$ cat src/rtl/multiply_pkg.sv
// ============================================================================
// multiply_pkg : shared state encoding and sizing constants for multiply
// Rev 1.0
// ============================================================================
`default_nettype none

package multiply_pkg;

  localparam int c_WIDTH_DEFAULT = 16;

  // The counter needs one spare bit so it can count all the way to WIDTH.
  function automatic int cnt_width(input int w);
    return $clog2(w) + 1;
  endfunction

  localparam int c_CNT_W_DEFAULT = cnt_width(c_WIDTH_DEFAULT);

  typedef enum logic [1:0] {
    LOAD = 2'd0,
    RUN  = 2'd1,
    DONE = 2'd2
  } state_e;

endpackage

`default_nettype wire

$ cat src/rtl/multiply.sv
// ============================================================================
// multiply : sequential shift-and-add multiplier, low WIDTH bits of x*y
// Rev 1.0
// ============================================================================
`default_nettype none

module multiply
  import multiply_pkg::*;
#(
  parameter int WIDTH = c_WIDTH_DEFAULT
) (
  output logic [WIDTH-1:0] out,
  input  logic [WIDTH-1:0] x,
  input  logic [WIDTH-1:0] y,
  input  logic             reset,
  input  logic             clk
);

  localparam int                CNT_W    = cnt_width(WIDTH);
  localparam logic [CNT_W-1:0]  c_LAST   = CNT_W'(WIDTH - 1);

  state_e           state_q, state_d;
  logic [WIDTH-1:0] ma_q, ma_d;
  logic [WIDTH-1:0] mb_q, mb_d;
  logic [WIDTH-1:0] acc_q, acc_d;
  logic [CNT_W-1:0] cnt_q, cnt_d;
  logic [WIDTH-1:0] out_q, out_d;
  logic [WIDTH-1:0] w_acc_next;

  assign w_acc_next = mb_q[0] ? (acc_q + ma_q) : acc_q;

  always_comb begin
    state_d = state_q;
    ma_d    = ma_q;
    mb_d    = mb_q;
    acc_d   = acc_q;
    cnt_d   = cnt_q;
    out_d   = out_q;
    case (state_q)
      LOAD: begin
        ma_d    = x;
        mb_d    = y;
        acc_d   = '0;
        cnt_d   = '0;
        state_d = RUN;
      end
      RUN: begin
        acc_d = w_acc_next;
        ma_d  = ma_q << 1;
        mb_d  = mb_q >> 1;
        cnt_d = cnt_q + 1'b1;
        // The result only becomes visible once the full product is formed.
        if (cnt_q == c_LAST) begin
          out_d   = w_acc_next;
          state_d = DONE;
        end
      end
      DONE: begin
        state_d = DONE;
      end
      default: begin
        state_d = LOAD;
      end
    endcase
  end

  always_ff @(posedge clk) begin
    if (reset) begin
      state_q <= LOAD;
      ma_q    <= '0;
      mb_q    <= '0;
      acc_q   <= '0;
      cnt_q   <= '0;
      out_q   <= '0;
    end else begin
      state_q <= state_d;
      ma_q    <= ma_d;
      mb_q    <= mb_d;
      acc_q   <= acc_d;
      cnt_q   <= cnt_d;
      out_q   <= out_d;
    end
  end

  assign out = out_q;

endmodule

`default_nettype wire

$ cat config.mk
export PLATFORM = ihp-sg13g2
export DESIGN_NAME = multiply
export DESIGN_NICKNAME = d
export VERILOG_FILES = /design/src/rtl/multiply_pkg.sv /design/src/rtl/multiply.sv
export SDC_FILE = /design/constraint.sdc
export NUM_CORES = 1
export LEC_CHECK = 0
export BUFFER_PORTS_ARGS = -buffer_cell sg13g2_buf_4
export CELL_PAD_IN_SITES_DETAIL_PLACEMENT = 1
export CELL_PAD_IN_SITES_GLOBAL_PLACEMENT = 1
export CORE_MARGIN = 20
export CORE_UTILIZATION = 42
export CTS_CLUSTER_SIZE = 7
export DETAILED_ROUTE_END_ITERATION = 6
export PLACE_DENSITY_LB_ADDON = 0.1
export SYNTH_ARGS = -nofsm -noshare
export SYNTH_HDL_FRONTEND = slang
export SYNTH_SLANG_ARGS = --single-unit
$ cat constraint.sdc
create_clock -name clk -period 1.7 [get_ports clk]
set_clock_uncertainty 0.15 [all_clocks]
set_input_delay 0.17 -clock clk [delete_from_list [all_inputs] [get_ports clk]]
set_output_delay 0.17 -clock clk [all_outputs]
set_load 0.05 [all_outputs]
* Word level (Yosys, flattened, before mapping) *
Index checks and enable logic that the tools add are counted.
W data, S select, Z words.

word-level totals
  register bits = 71
  input port bits = 34
  output and inout bits = 16
  word-level logic and storage cells = 22

cells by class
  add/subtract/negate cells = 2
  eq/ne operators = 4
  muxes and demuxes = 7
  reductions and logical operators = 3

operators by type and width
  kind                   number
  $pmux W16 S2           3
  $add A16 B16 Y16       1
  $mux W16               1
  $pmux W5 S2            1
  $pmux W2 S3            1
  $add A5 B1 Y5 const B  1
  $eq A5 B4 Y1 const B   1
  $eq A2 B1 Y1 const B   1
  $eq A2 B2 Y1 const B   1
  $logic_not A2 Y1       1
  $mux W2                1
  $ne A2 B2 Y1 const B   1
  $reduce_and A2 Y1      1
  $reduce_bool A2 Y1     1

* Depth between registers and ports, before layout *
Gate-level depths: netlist of run 1.

  depth after elaboration = 3
  mapped depth = 10
  depth with buffers taken out = 9

* Worst setup path after synthesis of run 1 *
Ideal clock, no wire load.

  path type = reg-to-reg
  start = register acc_q[0]
  end = register acc_q[12]
  library setup time = 116 ps
  data arrival time = 1435 ps
  required time = 1434 ps
  slack = -1 ps
  stages on the path, launching flop included = 11
  path buffers = 1
  period minus slack after synthesis = 1701 ps
  cell sequence = dfrbpq_1 -> buf_8 -> a22oi_1 -> nor2_2 -> a221oi_1 -> o21ai_1 -> o21ai_1 -> a21oi_1 -> o21ai_1 -> and4_1 -> or3_1

on the way
  word-level cells in the longest chain between the ends = 3

ends and longest elaborated chain
  item                      RTL line        source
  start: declaration        multiply.sv:25  logic [WIDTH-1:0] acc_q, acc_d;
  start signal: assignment  multiply.sv:72  acc_q <= '0;
  start signal: assignment  multiply.sv:79  acc_q <= acc_d;
  $add A16 B16 Y16          multiply.sv:30  assign w_acc_next = mb_q[0] ? (acc_q + ma_q) : acc_q;
  $mux W16                  multiply.sv:30
  $pmux W16 S2              multiply.sv:39  case (state_q)

No other way between the ends.
A chain may end at the register's enable or synchronous reset.

* Worst setup path after layout of run 1 *
  start = register ma_q[4]
  end = register acc_q[12]

on the way
  word-level cells in the longest chain between the ends = 3

ends and longest elaborated chain
  item                      RTL line        source
  start: declaration        multiply.sv:23  logic [WIDTH-1:0] ma_q, ma_d;
  start signal: assignment  multiply.sv:77  ma_q <= ma_d;
  $add A16 B16 Y16          multiply.sv:30
  $mux W16                  multiply.sv:30
  $pmux W16 S2              multiply.sv:39

No other way between the ends.

==> impl_metrics.csv, run 1 <==
group,metric,value,unit
synthesis,ys_ff_latch,71,
floorplanning,ioPinCount,50,
timing,fmax,545.6,MHz
floorplanning,fp.dieW,179.0,um
final_layout,regArea,3495,um^2
placed_design,port_buffers,49,
drt,vias_per_cell,5.494,
final_layout,stdcell_area,11210,um^2
worst_hold_path,hold_class,"input pin to flop",
run_status,violations,"fanout limit, setup timing",
grt,track_usage,0.08133,
timing,whs,0.009978,ns
worst_setup_path,critPathCaptureType,"flop",
worst_setup_path,crit_fanout,5,
synthesis,synth_top_area_share,0.4289,
drt,wl_per_cell,22.82,um
final_layout,area_growth,38.28,%
placed_design,dp_hpwl,13.61,mm
cts,tritoncts,"done",
cts,clock_path_buffers,2,
floorplanning,core_area,18880,um^2
synthesis,ys_warn_count,1,
timing,worst_slack,-0.1330,ns
timing,grt_setup_unrepaired,"true",
drt,drt-initial-drc-count,230,
drt,wirelength,18.76,mm
synthesis,synth.area.mux_share,0.01119,
worst_setup_path,required,1.73,ns
timing,tightest_slew,0.3359,ns
grt,grt_pass1_wl,29.71,mm
synthesis,yosysUniqueCellTypes,31,
power_and_ir_drop,ir_drop,9.168,mV
cts,clkLatencyLatePin,0.30,ns
power_and_ir_drop,leakage,463.3,nW
final_layout,n_fill_cell,1323,
timing,hold_viol,0,
grt,grt-ovfl-total,0,
drt,route.detailed.drc,0,
run,cap_viol_max_count,0,
power_and_ir_drop,power,4.689,mW
final_layout,final_layout_size_suffix_gt1_frac,0.1448,
final_layout,final_nets,849,
synthesis,syn_avg_cell_area,13.89,um^2
grt,antenna_found_initial,0,
timing,drv_fanout,1,
synthesis,yosysTopAreaCell,"dfrbpq_1",
worst_setup_path,cp.arrival,1.86,ns
worst_setup_path,critPathLaunchType,"flop",
synthesis,ys_seq_area_frac,0.4289,
final_layout,mostFrequentLayoutCell,"buf_1",
synthesis,synth_xor_xnor_area_share,0.03938,
drt,dr_total_vias,4516,
grt,grt_pass1_vias,4695,
timing,drv_slew,0,
final_layout,post-route-util,0.5941,
synthesis,synth.top_cells.by_area,"dfrbpq_1, a21oi_1, nor2_1, nand2_1, nand2b_1",
synthesis,netlist_area,8110,um^2
synthesis,synth_comb_area_leader,"simple AND/OR/NAND/NOR gates",
timing,setup_viol,19,
drt,postRouteAntennaNets,0,
timing,finalCritPeriodShare,1.078,
cts,cts_made_buffers,17,
worst_setup_path,crit_type,"flop to flop",
timing,min_period,1.833,ns
placed_design,placed_area,9651,um^2
floorplanning,rows,36,
cts,cts_sinks,71,
final_layout,final_cell_mix,"buf_1, a21oi_1, tiehi",
grt,grt_start_max_net_pins,17,
drt,first_pass_iters,4,
floorplanning,start_util,0.4296,
floorplanning,n_tap_cell,0,
synthesis,synth_compound_area_frac,0.1709,
cts,h-tree-depth,4,
synthesis,syn_inst,584,
final_layout,antenna_cells,0,
cts,cts_root_buf,"buf_8",
run_status,outcome,"finished, violations left",
floorplanning,die_y,179.0,um
floorplanning,die_area,32030,um^2
placed_design,gp_congestion,0.4934,
timing,slew_headroom,0.8660,
synthesis,synth-simple-area-share,0.2828,
cts,path_clk_slew,0.03,ns
final_layout,multi_input_comb_area,4215,um^2
power_and_ir_drop,power_per_cell_area,418.1,nW/um^2
==> metrics by stage <==
| stage | worst slack (ns) | TNS (ns) | instances |
|---|---|---|---|
| floorplan | 0.01395 | 0 | 654 |
| CTS | -0.08017 | -0.3478 | 814 |
| detailed placement | -0.1662 | -1.132 | 747 |
| global placement | -0.1039 | -0.2349 | 747 |
| global route | -0.2160 | -3.722 | 822 |
| finish | -0.1330 | -1.383 | 822 |
==> metal layers <==
metal	routed length, um	track usage	up-vias
Metal5	0	0	-
Metal4	449	0.0007147	0
Metal3	7953	0.1252	69
Metal2	10360	0.2090	2019
Metal1	-	-	2428
==> path summary, 6_finish.rpt <==
kind | endpoint | cells after the start | slack (ns) | from
setup reg to reg | acc_q[12]$_SDFFE_PP0P_ | 11 | -0.13 | ma_q[4]$_SDFFE_PP0P_
hold reg to reg | mb_q[3]$_SDFFE_PP0P_ | 2 | 0.16 | mb_q[3]$_SDFFE_PP0P_
setup / recovery | acc_q[12]$_SDFFE_PP0P_ | 11 | -0.13 | ma_q[4]$_SDFFE_PP0P_
hold / removal | mb_q[3]$_SDFFE_PP0P_ | 5 | 0.01 | y[3]
==> power breakdown <==
part | switching [mW] | internal (mW) | total (mW)
logic | 0.165 | 0.164 | 0.329
registers | 0.0269 | 2.32 | 2.34
clock network | 0.594 | 1.42 | 2.02
==> registers in the layout (all words and copies together), names as in the netlist <==
register,count
acc_q,16
ma_q,16
mb_q,16
out,16
cnt_q,5
state_q,2
==> synthesized netlist by cell type (all sizes together) <==
cell type,number
nor3,18
xor2,6
tiehi,1
xnor2,16
a221oi,4
or2,5
or3,3
nand3b,3
mux2,5
o21ai,37
a21oi,82
nand2b,42
and4,3
buf,58
inv,12
dfrbpq,71
nand3,22
nor2,77
and3,6
a21o,5
a22oi,17
nor4,8
nand4,6
nand2,59
and2,13
nor2b,5
==> critical path: stages, from the launching register on <==
cell,delay [ns]
dfrbpq_2,0.21
a22oi_1,0.14
nand2_1,0.10
a221oi_1,0.21
buf_2,0.14
o21ai_1,0.09
o21ai_1,0.13
a21oi_1,0.10
o21ai_1,0.11
buf_2,0.11
and4_1,0.16
or3_1,0.07
==> layout make-up <==
| class | count | share of cell area |
|---|---|---|
| clock inverters | 9 | 0.004368 |
| inverters | 12 | 0.005824 |
| tie cells | 71 | 0.04595 |
| flip-flops and latches | 71 | 0.3116 |
| repair buffers | 200 | 0.1896 |
| clock buffers | 17 | 0.06682 |
| multi-input cells | 442 | 0.3758 |
==> cell families after synthesis <==
group,after synthesis
AND/OR/NAND/NOR,270
AO/OA/AOI/OAI,145
flip-flops,71
buffers and inverters,70
XOR/XNOR,22
multiplexers,5
other,1
==> timing repair <==
item / 4_1_cts / 5_1_grt
endpoints found under the hold margin: 27 / 0
gates cloned: 0 / 0
gates resized for setup: 27 / 10
endpoints found under the setup margin: 18 / 24
pin swaps: 33 / 36
hold buffers: 27 / 0
setup buffers: 14 / 10
Note: power is estimated with default switching activity, not from simulation.
==> inputs of run 2 (changes only) <==
- ABC_AREA: default -> 1
- CORE_UTILIZATION: 42 -> 41
- CTS_CLUSTER_DIAMETER: default -> 150
==> run 2 against run 1 <==
  * The run still ends with fanout limit, setup timing unresolved
  * Clock power down 37%
  * Final cell count down 9.2%
  * Critical path depth up 12
  * Design area down 10%
  * Utilization up 3.0 points
  * Flip-flop and latch count unchanged
  * Fmax down 18%
  * Via count down 11%
  * Wire length down 6.9%
  * Count of clock-buffer cells in the layout up 6
  * Die area down 10%
==> impl_metrics.csv, run 2 <==
group,metric,value,unit
drt,route.detailed.drc,0,
power_and_ir_drop,power,3.912,mW
power_and_ir_drop,ir_drop,8.804,mV
drt,top_layer,"Metal5",
timing,setup_viol,22,
floorplanning,n_tap_cell,0,
grt,grt_pass1_vias,4243,
synthesis,ys_seq_area_frac,0.5043,
synthesis,yosysMostFrequentCell,"nand2_1",
timing,tightest_slew,0.2767,ns
cts,clkLatencyLatePin,0.34,ns
timing,grt_setup_unrepaired,"true",
placed_design,dp_hpwl,11.48,mm
floorplanning,core_area,16110,um^2
grt,grt_pass1_wl,27.35,mm
placed_design,gp_congestion,0.4911,
synthesis,synth_ff_type,"dfrbpq_1",
grt,antenna_found_initial,0,
floorplanning,die_y,169.7,um
synthesis,syn_inst,471,
final_layout,final_cell_mix,"buf_1, nand2_1, tiehi",
grt,grt_start_max_net_pins,17,
run_status,outcome,"finished, violations left",
cts,clock_path_buffers,2,
worst_setup_path,required,1.76,ns
synthesis,synth.top_cells.by_area,"dfrbpq_1, nand2_1, a21oi_1, a22oi_1, o21ai_1",
timing,drv_slew,0,
placed_design,port_buffers,49,
synthesis,synth_xor_xnor_area_share,0.02315,
worst_setup_path,critPathCaptureType,"flop",
timing,slew_headroom,0.8896,
final_layout,post-route-util,0.6245,
cts,cts_root_buf,"buf_4",
run_status,violations,"fanout limit, setup timing",
synthesis,yosysUniqueCellTypes,27,
worst_setup_path,crit_fanout,3,
timing,worst_slack,-0.5426,ns
timing,hold_viol,0,
drt,metal2Wirelength,10.27,mm
worst_setup_path,crit_type,"flop to flop",
worst_setup_path,critPathLaunchType,"flop",
floorplanning,start_util,0.4283,
placed_design,dp_cells,629,
timing,min_period,2.243,ns
synthesis,syn_avg_cell_area,14.65,um^2
synthesis,synth_top_area_share,0.5043,
floorplanning,ioPinCount,50,
cts,cts_made_buffers,17,
timing,drv_fanout,1,
drt,wirelength,17.47,mm
synthesis,synth.area.mux_share,0,
drt,wl_metal3,6.669,mm
worst_setup_path,cp.arrival,2.30,ns
final_layout,final_layout_size_suffix_gt1_frac,0.1769,
drt,vias_per_cell,5.373,
synthesis,ys_ff_latch,71,
final_layout,final_nets,767,
timing,fmax,445.9,MHz
grt,track_usage,0.08348,
drt,first_pass_iters,4,
final_layout,mostFrequentLayoutCell,"buf_1",
drt,wl_per_cell,23.42,um
cts,tritoncts,"done",
floorplanning,die_area,28800,um^2
drt,route.metal4.wl,506,um
timing,tns,-6.998,ns
synthesis,ys_warn_count,1,
power_and_ir_drop,power_per_cell_area,389.0,nW/um^2
floorplanning,rows,33,
synthesis,synth_compound_area_frac,0.1897,
timing,finalCritPeriodShare,1.319,
worst_hold_path,hold_class,"input pin to flop",
floorplanning,fp.dieW,169.7,um
synthesis,synth_commonest_cells,"nand2_1, a21oi_1, dfrbpq_1",
synthesis,yosysTopAreaCell,"dfrbpq_1",
run,cap_viol_max_count,0,
cts,cts_sinks,71,
final_layout,antenna_cells,0,
synthesis,synth_comb_area_leader,"simple AND/OR/NAND/NOR gates",
drt,postRouteAntennaNets,0,
grt,grt-ovfl-total,0,
synthesis,synth-simple-area-share,0.2239,
drt,dr_total_vias,4008,
final_layout,area_growth,45.82,%
cts,h-tree-depth,4,
drt,drt-initial-drc-count,145,
synthesis,netlist_area,6898,um^2
final_layout,stdcell_count,746,
power_and_ir_drop,leakage,365.0,nW
cts,path_clk_slew,0.03,ns
run 2: cell types whose count changed after synthesis, moves of 13 or more:
cell / before / now
nand2b_1: 42 / 17
inv_1: 12 / 35
nor2_1: 76 / 23
buf_1: 45 / 23
o21ai_1: 37 / 24
a22oi_1: 17 / 34
nor3_1: 18 / 2
nand2_1: 59 / 101
nand2_2: 0 / 15
run 2: worst paths after layout:
path	startpoint	end	slack, ns	depth (start not counted)
max reg2reg	ma_q[1]$_SDFFE_PP0P_	acc_q[2]$_SDFFE_PP0P_	-0.54	23
min reg2reg	cnt_q[3]$_SDFFE_PP0P_	cnt_q[3]$_SDFFE_PP0P_	0.16	2
min	reset	mb_q[4]$_SDFFE_PP0P_	0.02	3
max	ma_q[1]$_SDFFE_PP0P_	acc_q[2]$_SDFFE_PP0P_	-0.54	23
run 2: what timing repair did:
item                       CTS  global route
hold buffers                37             0
setup endpoints to repair   13            23
setup buffers               46            54
resized for setup           10            38
pin swaps                    7            10
hold endpoints to repair    34             0
run 2: worst max-delay path, cell delays in order (launching register included):
cell      delay, ns
dfrbpq_2       0.20
nor2_2         0.04
o21ai_1        0.14
buf_1          0.11
buf_1          0.07
buf_1          0.06
buf_1          0.06
buf_1          0.06
buf_1          0.07
buf_1          0.07
buf_1          0.08
buf_1          0.08
buf_1          0.07
buf_1          0.07
buf_1          0.06
buf_1          0.07
buf_1          0.07
buf_1          0.07
buf_1          0.06
buf_2          0.08
or2_1          0.07
a22oi_1        0.08
nand2b_1       0.12
a21oi_2        0.08
run 2: logic make-up (layout without fill, tap and decap cells):
logic type,Yosys count,in the layout
DFF,71,71
AOI/OAI and AO/OA,137,137
buffers and inverters,62,267
and+or+nand+nor,189,189
xor gates and xnor gates,11,11
other,1,71
run 2: metrics by stage:
stage          cell area [um^2]  setup slack [ns]  hold slack [ns]
3_3_place_gp               8395           -0.1654           0.1293
2_1_floorplan              7412          -0.07440           0.1138
4_1_cts                    9861           -0.2415          0.01239
5_1_grt                   10060           -0.6818          0.01214
3_5_place_dp               8395           -0.2457           0.1443
6_report                  10060           -0.5426          0.02297
run 2: final cells by class:
class	count	area, um^2
fill	1112	6047
inverter	35	190.5
clock inverter	9	48.99
timing repair buffer	200	2208
sequential	71	3485
clock buffer	23	435.5
tie	71	515.3
multi-input combinational	337	3175
run 2: power by group:
part	internal, mW	total, mW	switching (mW)
logic	0.149	0.302	0.153
registers	2.32	2.34	0.0244
clock network	0.765	1.27	0.506
total	3.23	3.91	0.683
run 2: metal layers:
metal   GRT usage  up-vias
Metal1          -     2094
Metal2     0.2346     1839
Metal3     0.1138       72
Metal4  0.0006398        3
Metal5          0        -
==> inputs of run 3 (changes only) <==
- BUFFER_PORTS_ARGS: -buffer_cell sg13g2_buf_4 -> -buffer_cell sg13g2_buf_2
- CORE_UTILIZATION: 41 -> 46
- clock period: 1.7 -> 2.2 ns (I/O delays scaled with it)
==> run 3 against run 2 <==
  * The flow still finishes with violations (fanout limit, setup timing)
  * Register-to-register slack improved by 0.39 ns
  * Sequential share of layout area increased by 2.9 points
  * Total power decreased by 24%
  * Critical path depth decreased by 1
  * Wire length increased by 6.4%
  * Fmax decreased by 4.7%
==> impl_metrics.csv, run 3 (synthesis results as in run 2) <==
group,metric,value,unit
floorplanning,die_y,162.5,um
floorplanning,start_util,0.4829,
timing,setup_viol,3,
floorplanning,core_area,14290,um^2
placed_design,dp_cells,600,
cts,clkLatencyLatePin,0.34,ns
timing,tightest_slew,0.3672,ns
cts,cts_root_buf,"buf_4",
floorplanning,rows,31,
final_layout,area_growth,34.72,%
final_layout,final_layout_size_suffix_gt1_frac,0.1248,
grt,grt-ovfl-total,0,
drt,wl_metal3,6.909,mm
timing,worst_slack,-0.1542,ns
drt,first_pass_iters,4,
worst_setup_path,cp.arrival,2.42,ns
power_and_ir_drop,leakage,279.8,nW
power_and_ir_drop,ir_drop,7.566,mV
timing,hold_viol,0,
cts,cts_made_buffers,17,
cts,tritoncts,"done",
cts,cts_sinks,71,
placed_design,pre_cts_slack,0.1405,ns
timing,tns,-0.2258,ns
cts,clock_path_buffers,2,
timing,fmax,424.8,MHz
final_layout,final_cell_mix,"nand2_1, buf_1, a21oi_1",
placed_design,dp_hpwl,11.19,mm
drt,postRouteAntennaNets,0,
grt,antenna_found_initial,0,
drt,route.detailed.drc,0,
worst_setup_path,crit_fanout,3,
run,cap_viol_max_count,0,
grt,grt_start_max_net_pins,17,
drt,top_layer,"Metal4",
floorplanning,die_area,26390,um^2
drt,route.metal4.wl,1.095,mm
run_status,violations,"fanout limit, setup timing",
floorplanning,n_tap_cell,0,
timing,drv_fanout,1,
final_layout,n_fill_cell,1013,
drt,drt-initial-drc-count,246,
cts,path_clk_slew,0.04,ns
drt,metal2Wirelength,10.59,mm
grt,grt_pass1_vias,3747,
placed_design,port_buffers,49,
worst_hold_path,hold_class,"flop to flop",
timing,slew_headroom,0.8536,
drt,wl_per_cell,26.08,um
drt,dr_total_vias,4077,
cts,h-tree-depth,4,
timing,drv_slew,0,
placed_design,gp_congestion,0.4927,
final_layout,post-route-util,0.6505,
worst_setup_path,required,2.26,ns
floorplanning,ioPinCount,50,
timing,grt_setup_unrepaired,"true",
timing,whs,0.1383,ns
final_layout,mostFrequentLayoutCell,"nand2_1",
drt,vias_per_cell,5.718,
timing,finalCritPeriodShare,1.070,
final_layout,final_nets,740,
drt,wirelength,18.59,mm
run_status,outcome,"finished, violations left",
final_layout,stdcell_count,713,
worst_setup_path,critPathCaptureType,"flop",
worst_setup_path,critPathLaunchType,"flop",
timing,min_period,2.354,ns
floorplanning,fp.dieW,162.5,um
grt,track_usage,0.08137,
power_and_ir_drop,power_per_cell_area,319.0,nW/um^2
final_layout,antenna_cells,0,
worst_setup_path,crit_type,"flop to flop",
grt,grt_pass1_wl,24.39,mm
-- run 3: timing repair --
action                     4_1_cts  5_1_grt
gates resized for setup          0        5
hold endpoints to repair        33        0
setup buffers                    0       54
setup endpoints to repair        0        6
hold buffers                    33        0
-- run 3: metrics by stage --
step,power (mW),area (um^2)
after floorplan,1.922,7406
after global placement,1.971,7911
after detailed placement,1.979,7911
after CTS,2.945,8891
after global routing,3.055,9293
final,2.965,9293
-- run 3: final timing paths --
kind / start / end / slack, ns / cells after the start
max: acc_q[0]$_SDFFE_PP0P_ / acc_q[2]$_SDFFE_PP0P_ / -0.15 / 22
min: out[0]$_SDFFE_PP0P_ / out[0]$_SDFFE_PP0P_ / 0.14 / 2
max reg2reg: acc_q[0]$_SDFFE_PP0P_ / acc_q[2]$_SDFFE_PP0P_ / -0.15 / 22
min reg2reg: out[0]$_SDFFE_PP0P_ / out[0]$_SDFFE_PP0P_ / 0.14 / 2
-- run 3: layout make-up --
type                       instances  area (um^2)  share of cell area
clock buffer                      17        391.9             0.04217
clock inverter                     9        48.99            0.005271
inverter                          35        190.5             0.02050
multi-input combinational        337         3017              0.3247
sequential                        71         3485              0.3750
tie                               71        515.3             0.05545
timing repair buffer             173         1644              0.1769
-- run 3: report_power, final --
| group | internal (mW) | switching, mW |
|---|---|---|
| registers | 1.79 | 0.0231 |
| clock network | 0.560 | 0.388 |
| logic | 0.0913 | 0.113 |
-- run 3: metal layers --
layer / track usage / vias up
Metal4: 0.001391 / 0
Metal2: 0.2245 / 1873
Metal5: 0 / -
Metal3: 0.1135 / 167
Metal1: - / 2037
-- run 3: critical path, stage by stage (launching register included) --
cell and delay [ns]:
dfrbpq_2 0.20, nand2_2 0.07, o21ai_1 0.15, buf_1 0.12, buf_1 0.09, buf_1 0.09
buf_1 0.09, buf_1 0.08, buf_1 0.08, buf_1 0.09, buf_1 0.08, buf_1 0.08
buf_1 0.07, buf_1 0.07, buf_1 0.08, buf_1 0.08, buf_1 0.06, buf_1 0.06
buf_1 0.08, a21oi_1 0.06, a22oi_1 0.12, nand2b_1 0.10, a21oi_1 0.07
